--- src/rtl/bcd_countdown_timer.sv ---
// mm:ss BCD countdown register with one-second prescaler.
// Loads a preset, counts down while running, flags expiry at 00:00.
module bcd_countdown_timer #(
  parameter int TICK_DIV = 50_000_000
) (
  input  logic        clk,
  input  logic        rst_n,
  input  logic        load,
  input  logic [15:0] preset,
  input  logic        start,
  input  logic        pause,
  output logic [15:0] time_out,
  output logic        running,
  output logic        done,
  output logic        expired,
  output logic        load_err
);

  localparam int PW = (TICK_DIV > 2) ? $clog2(TICK_DIV) : 1;
  localparam logic [PW-1:0] LAST = PW'(TICK_DIV - 1);

  typedef enum logic [1:0] {
    IDLE,
    RUN,
    PAUSED,
    EXPIRED
  } state_t;

  state_t        state;
  logic [PW-1:0] presc;
  logic [15:0]   dec;
  logic          valid;
  logic          tick;

  assign valid = (preset[15:12] <= 4'd9) &&
                 (preset[11:8]  <= 4'd9) &&
                 (preset[7:4]   <= 4'd5) &&
                 (preset[3:0]   <= 4'd9);

  assign tick = (state == RUN) && (presc == LAST);

  // Ripple-borrow decrement; 0000 is never fed in.
  always_comb begin
    dec = time_out;
    if (time_out[3:0] != 4'd0) begin
      dec[3:0] = time_out[3:0] - 4'd1;
    end else begin
      dec[3:0] = 4'd9;
      if (time_out[7:4] != 4'd0) begin
        dec[7:4] = time_out[7:4] - 4'd1;
      end else begin
        dec[7:4] = 4'd5;
        if (time_out[11:8] != 4'd0) begin
          dec[11:8] = time_out[11:8] - 4'd1;
        end else begin
          dec[11:8]  = 4'd9;
          dec[15:12] = time_out[15:12] - 4'd1;
        end
      end
    end
  end

  always_ff @(posedge clk or negedge rst_n) begin
    if (!rst_n) begin
      state    <= IDLE;
      presc    <= '0;
      time_out <= 16'h0000;
      running  <= 1'b0;
      done     <= 1'b0;
      expired  <= 1'b0;
      load_err <= 1'b0;
    end else begin
      done     <= 1'b0;
      load_err <= 1'b0;
      if (load) begin
        if (valid) begin
          time_out <= preset;
          presc    <= '0;
          state    <= IDLE;
          running  <= 1'b0;
          expired  <= 1'b0;
        end else begin
          load_err <= 1'b1;
        end
      end else begin
        unique case (state)
          RUN: begin
            if (tick) begin
              presc    <= '0;
              time_out <= dec;
            end else begin
              presc <= presc + 1'b1;
            end
            if (tick && dec == 16'h0000) begin
              state   <= EXPIRED;
              running <= 1'b0;
              expired <= 1'b1;
              done    <= 1'b1;
            end else if (pause) begin
              state   <= PAUSED;
              running <= 1'b0;
            end
          end
          IDLE: begin
            if (start && !pause) begin
              if (time_out != 16'h0000) begin
                state   <= RUN;
                running <= 1'b1;
                presc   <= '0;
              end else begin
                state   <= EXPIRED;
                expired <= 1'b1;
                done    <= 1'b1;
              end
            end
          end
          PAUSED: begin
            if (start && !pause && time_out != 16'h0000) begin
              state   <= RUN;
              running <= 1'b1;
            end
          end
          EXPIRED: begin
          end
          default: begin
            state   <= IDLE;
            running <= 1'b0;
            expired <= 1'b0;
          end
        endcase
      end
    end
  end

endmodule

--- config.mk ---
export PLATFORM = ihp-sg13g2
export DESIGN_NAME = bcd_countdown_timer
export DESIGN_NICKNAME = d
export VERILOG_FILES = /design/src/rtl/bcd_countdown_timer.sv
export SDC_FILE = /design/constraint.sdc
export NUM_CORES = 1
export LEC_CHECK = 0
export ABC_AREA = 1
export BUFFER_PORTS_ARGS = -buffer_cell sg13g2_buf_4
export CORE_MARGIN = 20
export CORE_UTILIZATION = 50
export DETAILED_ROUTE_END_ITERATION = 10
export HOLD_SLACK_MARGIN = 0.05
export PLACE_DENSITY = 0.72
export SETUP_SLACK_MARGIN = 0.5
export SLEW_MARGIN = 20
export SYNTH_ARGS = -nofsm -noshare
export SYNTH_HDL_FRONTEND = slang
export SYNTH_SLANG_ARGS = --single-unit
--- constraint.sdc ---
create_clock -name clk -period 1.9 [get_ports clk]
set_input_delay 0.19 -clock clk [delete_from_list [all_inputs] [get_ports clk]]
set_output_delay 0.19 -clock clk [all_outputs]
set_load 0.005 [all_outputs]
# After elaboration in Yosys (flattened, before gate mapping)
# Cells that the tools add are included.
# word_totals
inputBits	21
elab_cells	93
ff_bits	48
# classes
reduce_logical	23
n_mux	44
eq_ne	10
add_sub_neg	5
order_cmp	4
# ops
cell	n
two-way mux 26 bit	5
two-way mux 16 bit	4
case mux 26 bit (2 select lines)	1
adder 26 x 1 -> 26 bit (second input constant)	1
== test 26 bit (second input constant)	1
two-way mux 1 bit	17
logical NOT 16 bit	1
two-way mux 4 bit	4
nonzero test 16 bit	1
nonzero test 4 bit	4
subtractor 4 x 1 -> 4 bit (second input constant)	4
two-way mux 2 bit	7
<= comparator 4 bit (second input constant)	3
two-way mux 12 bit	1
inequality test 3 bit (second input constant)	4
AND reduction 5 bit	2
two-way mux 8 bit	1
logical AND 1 bit	7
case mux 2 bit (3 select lines)	1
AND reduction 6 bit	1
<= comparator 4 x 3 -> 1 bit (second input constant)	1
inequality test 4 x 3 -> 1 bit (second input constant)	1
case mux 1 bit (2 select lines)	2
AND reduction 4 bit	1
10 further kinds	11

# Depth between registers and ports, before layout
# Gate-level depths: netlist of the first run.
# depth
depth_word	9
depth_mapped	16
ltp_nobuf	14

# Worst setup path before layout of the first run
# OpenSTA, ideal clock, no wires.
# synth_timing
path_kind	register to register
start	reg time_out[1]
end	reg presc[18]
path_buffers	2
path_slack_ps	161
required_time_ps	1780
t_arrival_ps	1619
setup_time_ps	120
path_stages_with_launch	17
synth_period_minus_slack_ps	1739
cell_sequence	dfrbpq_1 -> nor3_2 -> nand3_1 -> nor2b_2 -> nand2_2 -> nor2_2 -> nand3_1 -> nor3_2 -> nand2_2 -> nor2_2 -> nor2b_2 -> buf_8 -> inv_8 -> buf_8 -> nor2_2 -> o21ai_1 -> nor2_1
# synth_via
elab_chain_len	3
# synth_rtl
item	line	text
from (decl)	12	output logic [15:0] time_out,
from (signal assigned)	77	time_out <= preset;
nonzero test 16 bit	106	if (time_out != 16'h0000) begin
inequality test 3 bit (no source line)	--	
AND reduction 4 bit (no source line)	--	
to (signal assigned)	92	presc <= presc + 1'b1;
to (decl)	30	logic [PW-1:0] presc;
# Every way passes these cells.
# A chain may end at the register's enable or synchronous reset.

# Worst setup path after layout of the first run
# layout_timing
start	reg presc[5]
end	reg presc[9]
# layout_via
elab_chain_len	5
word_cells_on_any_way	6
cone_classes	add/sub: 1; eq/ne: 1; mux: 3; reduce/logical: 1
# layout_rtl
item	line	text
branches (longest 2 deep; another with adder 26 x 1 -> 26 bit)	--	
two-way mux 26 bit (*)	88	if (tick) begin
case mux 26 bit (2 select lines) (*)	86	unique case (state)
two-way mux 26 bit (*)	75	if (load) begin
# Every way passes the cells marked *.

==> results of run 1 <==
==> registers in the layout, summed over array words and instances (netlist names) <==
name,count
done,1
expired,1
load_err,1
presc,26
running,1
state,2
time_out,16
==> timing repair <==
item,4_1_cts,5_1_grt
hold buffers,0,0
pin swaps,27,36
gates resized for setup,75,31
setup buffers,43,18
setup endpoints to repair,46,46
==> Yosys cell counts, types with 6 or more instances <==
library cell / n / area share (%)
nor3_1: 23 / 4.0
nand4_1: 7 / 1.4
xnor2_1: 6 / 1.7
o21ai_1: 37 / 6.4
nand2b_1: 13 / 2.2
inv_1: 49 / 5.1
nand3_1: 26 / 4.5
buf_1: 6 / 0.83
nor2_1: 46 / 6.3
nor2b_1: 8 / 1.4
dfrbpq_1: 48 / 45
a21oi_1: 29 / 5.0
nand2_1: 53 / 7.3
==> routing by layer <==
| layer | up-vias | routed length [um] | track usage, % |
|---|---|---|---|
| Metal4 | 2 | 760 | 0.04645 |
| Metal5 | - | 26 | 0 |
| Metal2 | 1388 | 6386 | 21.04 |
| Metal3 | 142 | 4879 | 12.19 |
| Metal1 | 1598 | - | - |
==> worst min path at each step <==
stage                          from      endpoint  depth (start not counted)
after floorplan           presc[16]     presc[16]                          2
after global placement      running       running                          2
after detailed placement    running       running                          2
after CTS                     rst_n  time_out[13]                          1
after global routing          rst_n  time_out[13]                          1
final                         rst_n  time_out[13]                          1
==> metrics by stage <==
stage          worst slack, ns  util (%)  instances  hold WS [ns]  power [W]
6_report                0.2069     71.33        530        0.1503   0.002915
5_1_grt                 0.1401     71.33        530        0.1226   0.003047
4_1_cts                 0.3033     68.53        512        0.1388   0.002833
3_5_place_dp           0.09740     59.68        453        0.2837   0.002210
3_3_place_gp            0.1477     59.68        453        0.2815   0.002200
2_1_floorplan           0.1849         -        388        0.2701   0.001981
==> logic make-up (layout without fill, tap and decap cells) <==
| logic type | Yosys count | in the layout | share of synthesized area (%) |
|---|---|---|---|
| buf+inv | 61 | 203 | 7.981 |
| simple gates | 197 | 197 | 32.06 |
| mux | 1 | 1 | 0.3440 |
| compound gates | 74 | 74 | 13.10 |
| xor+xnor | 7 | 7 | 1.926 |
| flops | 48 | 48 | 44.58 |
==> placed cells by master (no fill, tap or decap), types with 6 or more instances in the layout <==
| master | netlist | final |
|---|---|---|
| nor2_1 | 46 | 27 |
| a21oi_2 | 0 | 6 |
| buf_2 | 0 | 13 |
| nand4_1 | 7 | 7 |
| nand3_1 | 26 | 26 |
| o21ai_1 | 37 | 37 |
| nor3_2 | 3 | 18 |
| inv_1 | 49 | 45 |
| nand2b_1 | 13 | 13 |
| dfrbpq_2 | 0 | 11 |
| buf_1 | 6 | 77 |
| xnor2_1 | 6 | 6 |
| nand2_2 | 3 | 13 |
| buf_8 | 3 | 10 |
| nor3_1 | 23 | 8 |
| nor2_2 | 3 | 22 |
| dfrbpq_1 | 48 | 37 |
| buf_4 | 1 | 50 |
| nand2_1 | 53 | 43 |
| a21oi_1 | 29 | 23 |
==> report_power, final <==
group	internal [W]	total (W)	switching, W
combinational	0.000427	0.000834	0.000407
clock	0.000216	0.000453	0.000237
sequential	0.00155	0.00163	0.0000818
==> worst register-to-register path, stage delays in order, from the launching register on <==
cell	delay (ns)
dfrbpq_2	0.21
nand2_2	0.06
nor2_2	0.07
nand3_1	0.15
buf_1	0.11
buf_1	0.06
buf_1	0.06
buf_1	0.06
buf_1	0.07
buf_1	0.08
buf_1	0.08
buf_1	0.07
buf_1	0.06
buf_1	0.06
buf_1	0.06
buf_2	0.08
nor2_2	0.08
and3_1	0.13
nor3_2	0.03
==> cell type report <==
class	count	area, sq um	share of cell area (%)
multi-input cells	279	2760	38.51
flip-flops and latches	48	2371	33.09
repair buffers	136	1548	21.59
inverters	51	306.6	4.278
clock buffers	16	181.4	2.532
==> metrics.cfg, run 1 <==
[route]
wl_per_cell_um=22.74
drc=0
dr.pass1.iters=4
routed_wl_mm=12.05
vias_per_cell=5.906
drt_iter0_drc=298
vias=3130
antenna_left=0

[worst_setup_path]
cp-startpoint=presc[5]
start_kind=flip-flop
crit_path_end=presc[9]
cp_cell_sequence=nand2_2 > nor2_2 > nand3_1 > buf_1 > buf_1 > buf_1 > buf_1 > buf_1 > buf_1 > buf_1 > buf_1 > buf_1 > buf_1 > buf_1 > buf_2 > nor2_2 > and3_1 > nor3_2
reg2reg_slack_ns=0.21
arrival_ns=1.82
crit_cells=18
end_kind=flip-flop
r2r_end=presc[9]
r2r-start=presc[5]
cp_slowest_cell=dfrbpq_2
criticalPathCategory=reg2reg
path_buf_inv=12
cp_top_family=buffers and inverters
crit_fanout=3
crit_top_cell=buf_1
rr_worst_depth=18
slowest_delay_ns=0.21
crit_required_ns=2.03

[yosys]
synth_cell_types=29
ys_warn_count=1
synthFlopType=dfrbpq_1
netlist_instances=388
syn_area_per_cell_sq_um=13.59
syn_area_sq_um=5274
ys_ff_latch=48
yosysSeqAreaShare_pct=44.58
synth_nets=409

[clock_network]
cts_inserted_buffers=9
cts_tree=done
htreeDepth=3
cts_root_buffer=buf_4
clock_latency_ns=0.23
clockBufferDepth=2
cts.sinks=48
clkSlewWorstSetupHoldPaths_ns=0.05

[die]
initial_core_util_pct=52.49
die_area_sq_um=20360
pin_count=41
die_w_um=142.7
core_area_sq_um=10050
die_h_um=142.7
num_tap_cells=0
row_count=26

[pwr]
power_density_nw_per_um2=406.8
leakagePower_nw=229.3
peakVddDrop_v=0.003515

[outcome]
outcome=complete, no violations

[sta]
setup_viol=0
max_freq_ghz=0.5906
skew_ns=0.007636
rsz0062_at_grt=true
fin_crit_ns=1.693
tightest_slew_ns=0.3117
final.period_utilization_pct=89.11
relSlewSlack_pct=87.57
drv_fanout=0
fin_setup_tns_ns=0
finalHoldViolCount=0
slew_viol_final=0

[grt]
grt_max_degree=9
grtUsageTotal_pct=8.051
antenna_found_initial=0
grt.overflow.total=0
grt_pass1_wl_mm=18.39
grt_pass1_vias=3010

[place]
placed_area_sq_um=5997
dpl.hpwl_mm=8.203
io_buffers=40
gp_congestion=0.5370

[layout]
drive_above_1_share_pct=29.43
diodes=0
area_growth_pct=35.88
n_fill_cell=480
nets=546
design_area_sq_um=7167

[worst_hold_path]
hp-class=in2async

[run]
maxCapViolCount=0

Power figures use the tool's default switching activity.
==> run 2, diff against run 1 <==
- SETUP_SLACK_MARGIN: 0.5 -> 0.3
==> metrics.cfg, run 2 (same netlist as run 1, synthesis figures left out) <==
[worst_setup_path]
crit_top_cell=buf_1
cp_top_family=buffers and inverters
crit_fanout=2  ; -1
slowest_delay_ns=0.20  ; about the same
arrival_ns=1.87  ; +0.05 ns
end_kind=flip-flop
path_buf_inv=12  ; unchanged
cp_cell_sequence=nor3_2 > nand3_1 > nor2b_2 > nand2_2 > buf_1 > buf_1 > buf_1 > buf_1 > buf_1 > buf_1 > buf_1 > buf_1 > buf_1 > buf_1 > buf_1 > buf_2 > a21oi_2 > o21ai_1 > nand3_1 > o21ai_1
crit_required_ns=2.02  ; about the same
cp_slowest_cell=dfrbpq_2
start_kind=flip-flop
r2r-start=time_out[1]
criticalPathCategory=reg2reg
cp-startpoint=time_out[1]

[sta]
final.period_utilization_pct=92.01  ; +2.9 points
max_freq_ghz=0.5720  ; -3.2%
finalHoldViolCount=0  ; unchanged
fin_setup_tns_ns=0  ; unchanged
fin_crit_ns=1.748  ; +0.05518 ns
whs_ns=0.1370  ; -0.01337 ns
drv_fanout=0  ; unchanged
relSlewSlack_pct=88.44  ; +0.87 points
setup_viol=0  ; unchanged
tightest_slew_ns=0.2899  ; -0.02187 ns
slew_viol_final=0  ; unchanged
skew_ns=0.005149  ; -0.002487 ns
rsz0062_at_grt=true

[clock_network]
clock_latency_ns=0.23  ; about the same
cts_inserted_buffers=9  ; unchanged
cts.sinks=48  ; unchanged
cts_hold_buffers=0  ; unchanged
cts_tree=done
htreeDepth=3  ; unchanged
cts_root_buffer=buf_4
clkSlewWorstSetupHoldPaths_ns=0.05  ; about the same
clockBufferDepth=2  ; unchanged

[layout]
seqCellArea_sq_um=2373  ; about the same
final_common_cell=buf_1
top_register=presc
multi_input_area_sq_um=2758  ; about the same
diodes=0  ; unchanged
n_fill_cell=484  ; +0.83%
final_cell_mix=84 x buf_1, 50 x buf_4, 47 x inv_1
largest_reg_flops=26  ; unchanged
area_growth_pct=36.09
drive_above_1_share_pct=28.38  ; -1.1 points
nets=548  ; +0.37%
reg_top3=presc x26, time_out x16, state x2

[die]
num_tap_cells=0  ; unchanged
row_count=26  ; unchanged
initial_core_util_pct=52.49  ; unchanged
die_h_um=142.7  ; unchanged
pin_count=41  ; unchanged
core_area_sq_um=10050  ; unchanged
die_w_um=142.7  ; unchanged
die_area_sq_um=20360  ; unchanged

[pwr]
peakVddDrop_v=0.004007  ; +14%
power_density_nw_per_um2=410.0  ; +0.78%
leakagePower_nw=226.2  ; -1.3%

[route]
vias=3206  ; +2.4%
drt_iter0_drc=213  ; -29%
wl_per_cell_um=22.96  ; +0.97%
drc=0  ; unchanged
vias_per_cell=6.026  ; +2.0%
antenna_left=0  ; unchanged
dr.pass1.iters=4  ; unchanged
routed_wl_mm=12.22  ; +1.4%

[grt]
grt_pass1_vias=2981  ; -0.96%
grtUsageTotal_pct=7.794  ; -0.26 points
grt_max_degree=9  ; unchanged
grt_pass1_wl_mm=17.85  ; -2.9%
antenna_found_initial=0  ; unchanged
grt.overflow.total=0  ; unchanged

[place]
dpl.hpwl_mm=8.291  ; +1.1%
io_buffers=40  ; unchanged
gp_congestion=0.5375  ; about the same

[worst_hold_path]
hp-class=in2async

[outcome]
outcome=complete, no violations

[run]
maxCapViolCount=0  ; unchanged

-- run 2: changes by cell type in the layout (fill, tap and decap cells not counted), sizes merged --
cell  before  now
buf      152  154
-- run 2: timing repair --
item,4_1_cts,5_1_grt
endpoints found under the setup margin,30,41
gates resized for setup,29,73
pin swaps,14,38
setup buffers,37,23
-- run 2: power breakdown --
group	internal (W)	switching, W
clock network	0.000216	0.000234
registers	0.00155	0.0000914
logic	0.000433	0.000420
-- run 2: final cells by class --
| type | count | area share [%] |
|---|---|---|
| multi-input cells | 279 | 38.42 |
| inverters | 51 | 4.449 |
| repair buffers | 138 | 21.54 |
| flip-flops and latches | 48 | 33.06 |
| clock buffers | 16 | 2.528 |
-- run 2: path summary, 6_finish.rpt --
kind                            slack [ns]            to  cells after the start
worst max-delay path                  0.15   time_out[9]                     20
worst min-delay path                  0.14  time_out[15]                      1
worst max register to register        0.15   time_out[9]                     20
worst min register to register        0.31       running                      2
max in group asynchronous             1.20   time_out[0]                      3
min in group clk                      0.16      load_err                      3
-- run 2: stage by stage --
stage	util, %	power, W	std cells	cell area, sq um	setup WS, ns
5_1_grt	71.43	0.003073	532	7178	0.04890
3_5_place_dp	59.84	0.002219	456	6013	0.06539
6_report	71.43	0.002943	532	7178	0.1517
3_3_place_gp	59.84	0.002207	456	6013	0.1063
2_1_floorplan	-	0.001981	388	5307	0.1849
4_1_cts	65.94	0.002733	509	6626	0.2608
-- run 2: routing by layer --
layer   global-route usage (%)  routed length, um  share of wire (%)  vias up
Metal1                       -                  -                  -     1606
Metal3                   11.66               4996                 41      132
Metal4                  0.2090                777                6.4        0
Metal2                   20.39               6441                 53     1468
Metal5                       0                  0                  0        -
==> run 3, diff against run 2 <==
- CELL_PAD_IN_SITES_DETAIL_PLACEMENT: default -> 1
- CELL_PAD_IN_SITES_GLOBAL_PLACEMENT: default -> 1
- CORE_UTILIZATION: 50 -> 45
- PLACE_DENSITY: 0.72 -> default
- PLACE_DENSITY_LB_ADDON: default -> 0.1
==> metrics.cfg, run 3 (same netlist as run 1, synthesis figures left out) <==
[worst_setup_path]
crit_required_ns=2.02  ; about the same
end_kind=flip-flop
arrival_ns=1.94  ; +0.07 ns
crit_fanout=3  ; +1
criticalPathCategory=reg2reg
start_kind=flip-flop

[sta]
fin_setup_tns_ns=0  ; unchanged
final.period_utilization_pct=95.81  ; +3.8 points
fin_crit_ns=1.820  ; +0.07202 ns
whs_ns=0.1546  ; +0.01763 ns
setup_viol=0  ; unchanged
rsz0062_at_grt=true
skew_ns=0.008523  ; +0.003374 ns
max_freq_ghz=0.5494  ; -4.0%
finalHoldViolCount=0  ; unchanged
drv_fanout=0  ; unchanged
tightest_slew_ns=0.3563  ; +0.06645 ns
relSlewSlack_pct=85.79  ; -2.7 points
slew_viol_final=0  ; unchanged

[grt]
grt_max_degree=9  ; unchanged
grt_pass1_wl_mm=20.98  ; +18%
grt_pass1_vias=3223  ; +8.1%
antenna_found_initial=0  ; unchanged
grtUsageTotal_pct=8.448  ; +0.65 points
grt.overflow.total=0  ; unchanged

[place]
io_buffers=40  ; unchanged
gp_congestion=0.5207  ; -3.1%
placed_area_sq_um=6069  ; +0.94%
dpl.hpwl_mm=9.366  ; +13%
dpl.cell_count=460  ; +0.88%

[die]
core_area_sq_um=11020  ; +9.7%
num_tap_cells=0  ; unchanged
row_count=27  ; +3.8%
pin_count=41  ; unchanged
die_w_um=148.3  ; +3.9%
initial_core_util_pct=47.85  ; -4.6 points
die_area_sq_um=21980  ; +7.9%
die_h_um=148.3  ; +3.9%

[route]
routed_wl_mm=14.68  ; +20%
drt_iter0_drc=222  ; +4.2%
metal2_length_mm=8.404  ; +30%
wl_metal4_um=584  ; -25%
dr.pass1.iters=4  ; unchanged
drc=0  ; unchanged
metal3_length_mm=5.673  ; +14%
vias=3225  ; +0.59%
antenna_left=0  ; unchanged
wl_per_cell_um=28.07  ; +22%
vias_per_cell=6.166  ; +2.3%

[layout]
area_growth_pct=34.88
drive_above_1_share_pct=26.77  ; -1.6 points
fin_util_pct=64.54  ; -6.9 points
design_area_sq_um=7114  ; -0.88%
top_register=presc
nets=539  ; -1.6%
diodes=0  ; unchanged
n_fill_cell=779  ; +61%
final_common_cell=buf_1
final_cell_mix=74 x buf_1, 50 x buf_4, 48 x inv_1
fin_cells=523  ; -1.7%
largest_reg_flops=26  ; unchanged
reg_top3=presc x26, time_out x16, state x2

[pwr]
pwr-share-clk_pct=15.4  ; about the same
power.internal_w=0.002237  ; +1.8%
p_sw_w=0.0007964  ; +6.8%
leakagePower_nw=230.0  ; +1.7%
switching_share_pct=26.26  ; +0.92 points
peakVddDrop_v=0.004245  ; +5.9%
sequentialPowerShare_pct=53.7  ; -2.0 points
power_density_nw_per_um2=426.4  ; +4.0%
power_frac_comb_pct=30.9  ; +1.9 points

[run]
maxCapViolCount=0  ; unchanged

[clock_network]
clkSlewWorstSetupHoldPaths_ns=0.06  ; about the same
cts_inserted_buffers=9  ; unchanged
htreeDepth=3  ; unchanged
clock_latency_ns=0.24  ; about the same
cts_tree=done
clockBufferDepth=2  ; unchanged
cts.sinks=48  ; unchanged
cts_root_buffer=buf_4

[outcome]
outcome=complete, no violations

[worst_hold_path]
hp-class=in2async

[run 3: cell types whose count changed in the layout (fill, tap and decap cells not counted), sizes merged]
cell,delta
buf,-9
[run 3: path summary, 6_finish.rpt]
kind	from	endpoint	slack (ns)	depth (start not counted)
max	presc[4]	presc[21]	0.08	12
min	rst_n	expired	0.15	1
max reg2reg	presc[4]	presc[21]	0.08	12
min reg2reg	running	running	0.31	2
max in group asynchronous	rst_n	presc[14]	1.18	3
min in group clk	load	load_err	0.17	3
[run 3: cell type report]
| type | count | area [sq um] | area share [%] |
|---|---|---|---|
| timing repair buffer | 129 | 1533 | 21.55 |
| multi-input combinational | 279 | 2720 | 38.23 |
| sequential | 48 | 2371 | 33.33 |
| clock buffer | 16 | 181.4 | 2.550 |
| inverter | 51 | 308.4 | 4.336 |
[run 3: through the flow]
stage | setup slack [ns] | total power, W
CTS | 0.2209 | 0.002843
detailed placement | 0.06099 | 0.002253
finish | 0.07970 | 0.003033
global placement | 0.1780 | 0.002236
floorplan | 0.1849 | 0.001981
global route | -0.002347 | 0.003166
[run 3: power groups by stage]
stage | Combinational (W) | Clock, W | Sequential [W]
after floorplan | 0.000358 | 0 | 0.00162
after global placement | 0.000604 | 0 | 0.00163
after detailed placement | 0.000616 | 0 | 0.00164
after CTS | 0.000758 | 0.000470 | 0.00162
after global routing | 0.00101 | 0.000517 | 0.00164
final | 0.000937 | 0.000468 | 0.00163
[run 3: metal layers]
metal | vias to the layer above | global-route usage, % | share of wire [%]
Metal1 | 1595 | - | -
Metal2 | 1538 | 23.09 | 57
Metal3 | 89 | 12.07 | 39
Metal4 | 3 | 0 | 4.0
Metal5 | - | 0 | 0.12
[run 3: worst max-delay path, cell delays in order (launching register included)]
cell	delay, ns
dfrbpq_2	0.21
nand2_1	0.07
nor2_2	0.08
nand3_1	0.14
nor3_2	0.13
nand4_1	0.23
nor3_2	0.16
buf_1	0.13
nand2_2	0.10
inv_1	0.08
nand3_1	0.17
nor2_1	0.13
nor3_1	0.07
[run 3: timing repair]
action	in CTS	in global routing
hold buffers	0	0
setup buffers	26	21
pin swaps	22	26
gates resized for setup	48	41
endpoints found under the setup margin	33	40
